`config.mk`:
```
export PLATFORM = asap7
export DESIGN_NAME = hex_display_scanner
export DESIGN_NICKNAME = d
export VERILOG_FILES = /design/src/rtl/hex_display_pkg.sv /design/src/rtl/hex_to_seg.sv /design/src/rtl/hex_display_scanner.sv
export SDC_FILE = /design/constraint.sdc
export NUM_CORES = 1
export LEC_CHECK = 0
export ABC_AREA = 1
export BUFFER_PORTS_ARGS = -buffer_cell BUFx2_ASAP7_75t_R
export CELL_PAD_IN_SITES_DETAIL_PLACEMENT = 0
export CELL_PAD_IN_SITES_GLOBAL_PLACEMENT = 1
export CORE_MARGIN = 2.5
export CORE_UTILIZATION = 34
export CORNER = TC
export DETAILED_ROUTE_END_ITERATION = 7
export GPL_TIMING_DRIVEN = 0
export MAX_ROUTING_LAYER = M5
export PLACE_DENSITY_LB_ADDON = 0.1
export SLEW_MARGIN = 10
export SYNTH_ARGS = -nofsm -noshare
export SYNTH_HDL_FRONTEND = slang
export SYNTH_SLANG_ARGS = --single-unit
```
`constraint.sdc`:
```
# times in ps, capacitances in fF
create_clock -name clk_in -period 560 [get_ports clk_in]
set_clock_uncertainty 20 [all_clocks]
set_input_delay 112 -clock clk_in [delete_from_list [all_inputs] [get_ports clk_in]]
set_output_delay 112 -clock clk_in [all_outputs]
set_load 5 [all_outputs]
```
`src/rtl/hex_display_pkg.sv`:
```
// Shared types and constants for the multiplexed hex display scanner.
// Latency: n/a (package only).
// Backpressure: n/a (package only).
package hex_display_pkg;

   typedef enum logic [1:0] {
      IDLE    = 2'd0,
      DISPLAY = 2'd1,
      BLANK   = 2'd2
   } scan_state_e;

   // Active-low segment bus with every segment and the dp dark
   localparam logic [7:0] SEG_OFF = 8'hFF;

   // Active-low g..a patterns for hex 0..F
   localparam logic [6:0] SEG_TABLE [16] = '{
      7'h40, 7'h79, 7'h24, 7'h30, 7'h19, 7'h12, 7'h02, 7'h78,
      7'h00, 7'h10, 7'h08, 7'h03, 7'h46, 7'h21, 7'h06, 7'h0E
   };

endpackage

```
`src/rtl/hex_to_seg.sv`:
```
// Decodes one hex nibble into active-low g..a segment drive.
// Latency: purely combinational.
// Backpressure: none; output follows input continuously.
module hex_to_seg
   import hex_display_pkg::*;
(
   input  logic [3:0] hex_in,
   output logic [6:0] seg_out
);

   // Table lookup shared with the counter block
   always_comb begin
      seg_out = SEG_TABLE[hex_in];
   end

endmodule

```
`src/rtl/hex_display_scanner.sv`:
```
// Time-multiplexes one active-low segment bus across NUM_DIGITS anodes.
// Latency: an/seg/digit_idx/frame_tick are registered and match the state entered on the same edge.
// Backpressure: none; en=0 parks the scanner dark in IDLE on the next edge.
module hex_display_scanner
   import hex_display_pkg::*;
#(
   parameter int NUM_DIGITS    = 4,
   parameter int TICK_DIV      = 4,
   parameter int DISPLAY_TICKS = 3,
   parameter int BLANK_TICKS   = 1
) (
   input  logic                          clk_in,
   input  logic                          nReset,
   input  logic                          en,
   input  logic [4*NUM_DIGITS-1:0]       digits_in,
   input  logic [NUM_DIGITS-1:0]         dp_in,
   input  logic                          blank_lz,
   output logic [NUM_DIGITS-1:0]         an,
   output logic [7:0]                    seg,
   output logic [$clog2(NUM_DIGITS)-1:0] digit_idx,
   output logic                          frame_tick
);

   localparam int IDX_W = $clog2(NUM_DIGITS);

   scan_state_e             state_q, state_d;
   logic [IDX_W-1:0]        idx_q, idx_d;
   logic [15:0]             pre_q, pre_d;
   logic [15:0]             tick_q, tick_d;
   logic                    frame_q, frame_d;
   logic [4*NUM_DIGITS-1:0] snap_dig_q, snap_dig_d;
   logic [NUM_DIGITS-1:0]   snap_dp_q, snap_dp_d;
   logic                    snap_lz_q, snap_lz_d;
   logic [NUM_DIGITS-1:0]   an_q, an_d;
   logic [7:0]              seg_q, seg_d;

   logic                    take_snap;
   logic                    tick_end;
   logic [NUM_DIGITS-1:0]   lz_mask;
   logic                    zero_run;
   logic [3:0]              cur_nib;
   logic [6:0]              cur_seg;

   // Next-state logic: counters restart on every state entry so each window is exact
   always_comb begin
      state_d   = state_q;
      idx_d     = idx_q;
      pre_d     = pre_q;
      tick_d    = tick_q;
      frame_d   = 1'b0;
      take_snap = 1'b0;
      tick_end  = (pre_q == 16'(TICK_DIV - 1));

      unique case (state_q)
         IDLE: begin
            if (en) begin
               state_d   = DISPLAY;
               idx_d     = '0;
               pre_d     = '0;
               tick_d    = '0;
               take_snap = 1'b1;
            end
         end
         DISPLAY, BLANK: begin
            if (tick_end && (tick_q == ((state_q == DISPLAY) ? 16'(DISPLAY_TICKS - 1)
                                                             : 16'(BLANK_TICKS - 1)))) begin
               pre_d  = '0;
               tick_d = '0;
               if ((state_q == DISPLAY) && (BLANK_TICKS != 0)) begin
                  state_d = BLANK;
               end else begin
                  state_d = DISPLAY;
                  if (idx_q == IDX_W'(NUM_DIGITS - 1)) begin
                     // Frame wrap: only here are new inputs captured, so no tearing
                     idx_d     = '0;
                     frame_d   = 1'b1;
                     take_snap = 1'b1;
                  end else begin
                     idx_d = idx_q + IDX_W'(1);
                  end
               end
            end else if (tick_end) begin
               pre_d  = '0;
               tick_d = tick_q + 16'd1;
            end else begin
               pre_d = pre_q + 16'd1;
            end
         end
         default: state_d = IDLE;
      endcase

      if (!en) begin
         state_d   = IDLE;
         idx_d     = '0;
         pre_d     = '0;
         tick_d    = '0;
         frame_d   = 1'b0;
         take_snap = 1'b0;
      end
   end

   // Snapshot mux for the digits, dps and blanking mode shown this frame
   always_comb begin
      snap_dig_d = take_snap ? digits_in : snap_dig_q;
      snap_dp_d  = take_snap ? dp_in     : snap_dp_q;
      snap_lz_d  = take_snap ? blank_lz  : snap_lz_q;
   end

   // Leading-zero mask: walk down from the top digit until the first nonzero one
   always_comb begin
      zero_run = 1'b1;
      lz_mask  = '0;
      for (int k = NUM_DIGITS - 1; k >= 0; k--) begin
         zero_run   = zero_run && (snap_dig_d[4*k +: 4] == 4'h0);
         lz_mask[k] = snap_lz_d && zero_run && (k != 0);
      end
   end

   assign cur_nib = snap_dig_d[{idx_d, 2'b00} +: 4];

   hex_to_seg u_dec (
      .hex_in  (cur_nib),
      .seg_out (cur_seg)
   );

   // Output drive computed from the state being entered, so the registers carry no extra latency
   always_comb begin
      an_d  = '1;
      seg_d = SEG_OFF;
      if (state_d == DISPLAY) begin
         an_d[idx_d] = 1'b0;
         seg_d       = {~snap_dp_d[idx_d], lz_mask[idx_d] ? 7'h7F : cur_seg};
      end
   end

   // State, counter, snapshot and output registers with synchronous reset
   always_ff @(posedge clk_in) begin
      if (!nReset) begin
         state_q    <= IDLE;
         idx_q      <= '0;
         pre_q      <= '0;
         tick_q     <= '0;
         frame_q    <= 1'b0;
         snap_dig_q <= '0;
         snap_dp_q  <= '0;
         snap_lz_q  <= 1'b0;
         an_q       <= '1;
         seg_q      <= SEG_OFF;
      end else begin
         state_q    <= state_d;
         idx_q      <= idx_d;
         pre_q      <= pre_d;
         tick_q     <= tick_d;
         frame_q    <= frame_d;
         snap_dig_q <= snap_dig_d;
         snap_dp_q  <= snap_dp_d;
         snap_lz_q  <= snap_lz_d;
         an_q       <= an_d;
         seg_q      <= seg_d;
      end
   end

   assign an         = an_q;
   assign seg        = seg_q;
   assign digit_idx  = idx_q;
   assign frame_tick = frame_q;

endmodule

```
==> results.md <==
* Largest net degree at the start of global routing at 12
* CTS Buffer Depth at 2
* Area growth, synth to finish at 11.1%
* Max Fclk at 2020 MHz
* Syn Nets at 598
* PortBufs at 38
* Core area at 195 sq um
* Initial DRC count at 114
* Cell chosen for the clock root: BUFx4
* List of most frequent post-synthesis cells: INVx1, NOR2x1, NAND2x1
* Max Fanout on Critical Path at 10
* Syn Area/Cell at 0.120 sq um
* Crit path capture: seg[1]
* Max-capacitance violation count at 0
* Via count at 4521
* Leak at 68.5 nW
* CP bufs+invs at 4
* CP max-delay cell: DFFHQNx1
* N_diodes at 0
* Pwr/cell area at 4300 nW/um^2
* Async SR Flop Fraction at 0%
* CTS Buf Count at 9
* Register area share after synthesis at 29.7%
* Via/cell ratio at 6.19
* Hold Buf Count CTS at 0
* Worst setup margin at 64.1 ps
* Placed Instance Area at 74.4 sq um
* Maximum vdd ir drop at 950 uV
* Worst Setup SP: state_q[0]
* Sum Neg Setup Slack at 0 ps
* Worst flop-to-flop path startpoint: state_q[0]
* Place WS at 61.1 ps
* Endpoints failing hold at 0
* Slew Limit Fails at 0
* Antenna Nets Post-Route at 0
* Register-to-register setup slack at 64 ps
* Main synth FF type: DFFHQNx1
* Num Clock Sinks at 70
* H-Tree Depth at 3
* Detailed Routing Iterations Pass 1 at 4
* Worst-Margin Slew at 117 ps
* Worst Path Required at 592 ps
* CP top delay family: simple AND/OR/NAND/NOR gates
* Design Area, Final at 76.3 sq um
* Share of the synthesized area in the top cell type at 29.7%
* Unrepaired setup endpoints after global routing: no
* Die Footprint at 369 sq um
* TritonCTS clock tree: built
* Synthesized area at 68.7 sq um
* # setup viols final at 0
* Crit-path cells: INVx4, NAND2x2, XOR2x1, INVx2, NAND2x2, OAI21x1, BUFx6f, NAND2x2, BUFx12f, OAI21x1, AND3x1, AOI21x1, OAI21x1, NOR2x2, NAND3x2
* Fin crit share at 88.5%
* Reg2Reg Depth at 15
* DRC viols at 0
* Site Rows at 51
* DPL Wire Length at 1080 um
* Slew margin rel. at 63.5%
* Critical Path AT at 528 ps
* GP Congestion at 0.578
* Total grt overflow at 0
* FF-to-FF End: seg[1]
* Hold Startpoint: snap_dp_q[0]
* Number of distinct library cells after synthesis at 35
* Status: finished clean
* Area contributors post-synth: DFFHQNx1, NOR2x1, NAND2x1
* Crit path launch type: flop
* Die Height at 19.2 um
* DR WL/cell at 1.88 um
* Cell count after synthesis at 574
* Clock period minus worst slack at 496 ps
* Top-count cell post-synth: INVx1
* Nets at 647
* PostCTS Resize Cnt at 0
* Crit path kind: flop to flop
* Post-CTS Setup Repair Bufs at 0
* Worst Setup End Kind: flop
* Post-synth top area cell: DFFHQNx1
* Clk slew on worst S/H paths at 25 ps
* Ys Warns at 1
* Fin Hold WS at 44.3 ps
* Synth Register Bits at 70
* Initial Utilization at 35.2%
* Total chip power at 0.328 mW
* CP peak stage delay at 77 ps
* WP depth at 15
* First-pass GRT wire length at 2180 um
* Vias in the first global route at 4363
* Fillers at 1034
* Total track usage at 6.02%
* Worst-Skew Late Latency at 64 ps
* WL final at 1370 um
* I/O pins at 39
* Chip Width at 19.2 um
* HP Class: flop to flop
* Share of layout cells above drive strength 1 at 24.0%
-- area by class of cell --
cell class	count	area [sq um]	area share (%)
sequential	70	20.4	26.7
clock buffer	15	1.84	2.41
timing repair buffer	38	2.77	3.63
multi-input combinational	396	41.7	54.6
buffer	16	2.43	3.19
clock inverter	1	0.0729	0.0955
tap	102	2.97	3.90
inverter	92	4.14	5.43
-- flip-flops by register name, summed over array words and instances, names as in the netlist --
| register | count |
|---|---|
| pre_q | 16 |
| snap_dig_q | 16 |
| tick_q | 16 |
| seg | 8 |
| an | 4 |
| snap_dp_q | 4 |
| digit_idx | 2 |
| state_q | 2 |
| frame_tick | 1 |
| snap_lz_q | 1 |
-- how the worst min path moves through the flow --
stage / end / slack (ps) / cells after the start
4_1_cts: snap_dp_q[0] / 45 / 2
6_report: snap_dp_q[0] / 44 / 2
5_1_grt: snap_dp_q[0] / 46 / 2
3_3_place_gp: snap_dp_q[0] / 45 / 2
2_1_floorplan: snap_dp_q[0] / 43 / 2
3_5_place_dp: snap_dp_q[0] / 45 / 2
-- cells by family after synthesis --
logic type | Yosys count | synth area share, %
AOI/OAI and AO/OA | 118 | 19.1
buffers and inverters | 108 | 9.58
DFF | 70 | 29.7
xor gates and xnor gates | 7 | 1.66
and+or+nand+nor | 271 | 39.9
-- report_power, final --
| part | total, mW | switching (mW) | internal, mW |
|---|---|---|---|
| Combinational | 0.0584 | 0.0374 | 0.0210 |
| Sequential | 0.155 | 0.00250 | 0.152 |
| Clock | 0.115 | 0.0549 | 0.0601 |
| Total | 0.328 | 0.0948 | 0.234 |
-- metrics by stage --
stage	std cells	util [%]
floorplan	574	-
global placement	714	38.2
detailed placement	714	38.2
CTS	730	39.2
global route	730	39.2
finish	730	39.2
-- worst reg2reg max path, stage delays in order (launching register included) --
cell and delay [ps]:
DFFHQNx1 77, INVx4 21, NAND2x2 16, XOR2x1 31, INVx2 16, NAND2x2 15
OAI21x1 17, BUFx6f 27, NAND2x2 34, BUFx12f 38, OAI21x1 25, AND3x1 33
AOI21x1 12, OAI21x1 44, NOR2x2 37, NAND3x2 22
-- per-layer routing --
| layer | vias up | share of wire (%) | global-route usage [%] | wire (um) |
|---|---|---|---|---|
| M7 | - | 0 | - | 0 |
| M6 | 0 | 0 | - | 0 |
| M5 | 0 | 4.2 | 1.80 | 58 |
| M4 | 40 | 3.6 | 1.03 | 50 |
| M3 | 120 | 49 | 9.45 | 675 |
| M2 | 2433 | 43 | 10.1 | 589 |
| M1 | 1928 | - | - | - |
-- cells in the final DEF (no fill, tap or decap), types with 5 or more instances in the layout --
master	netlist	final
AND2x2	16	16
AND4x1	8	8
INVx1	86	86
BUFx4	0	9
OA211x2	9	9
OA21x2	8	8
XOR2x2	6	6
NOR2x2	15	15
BUFx2	3	42
NAND3x1	15	15
AND3x1	22	22
BUFx6f	8	8
INVx2	5	5
NAND2x1	76	76
AOI21x1	26	26
NOR2x1	77	77
NAND2x2	17	17
DFFHQNx1	70	70
OAI21x1	51	51
OR3x1	12	12
AO21x1	21	21
Power figures use the tool's default switching activity.
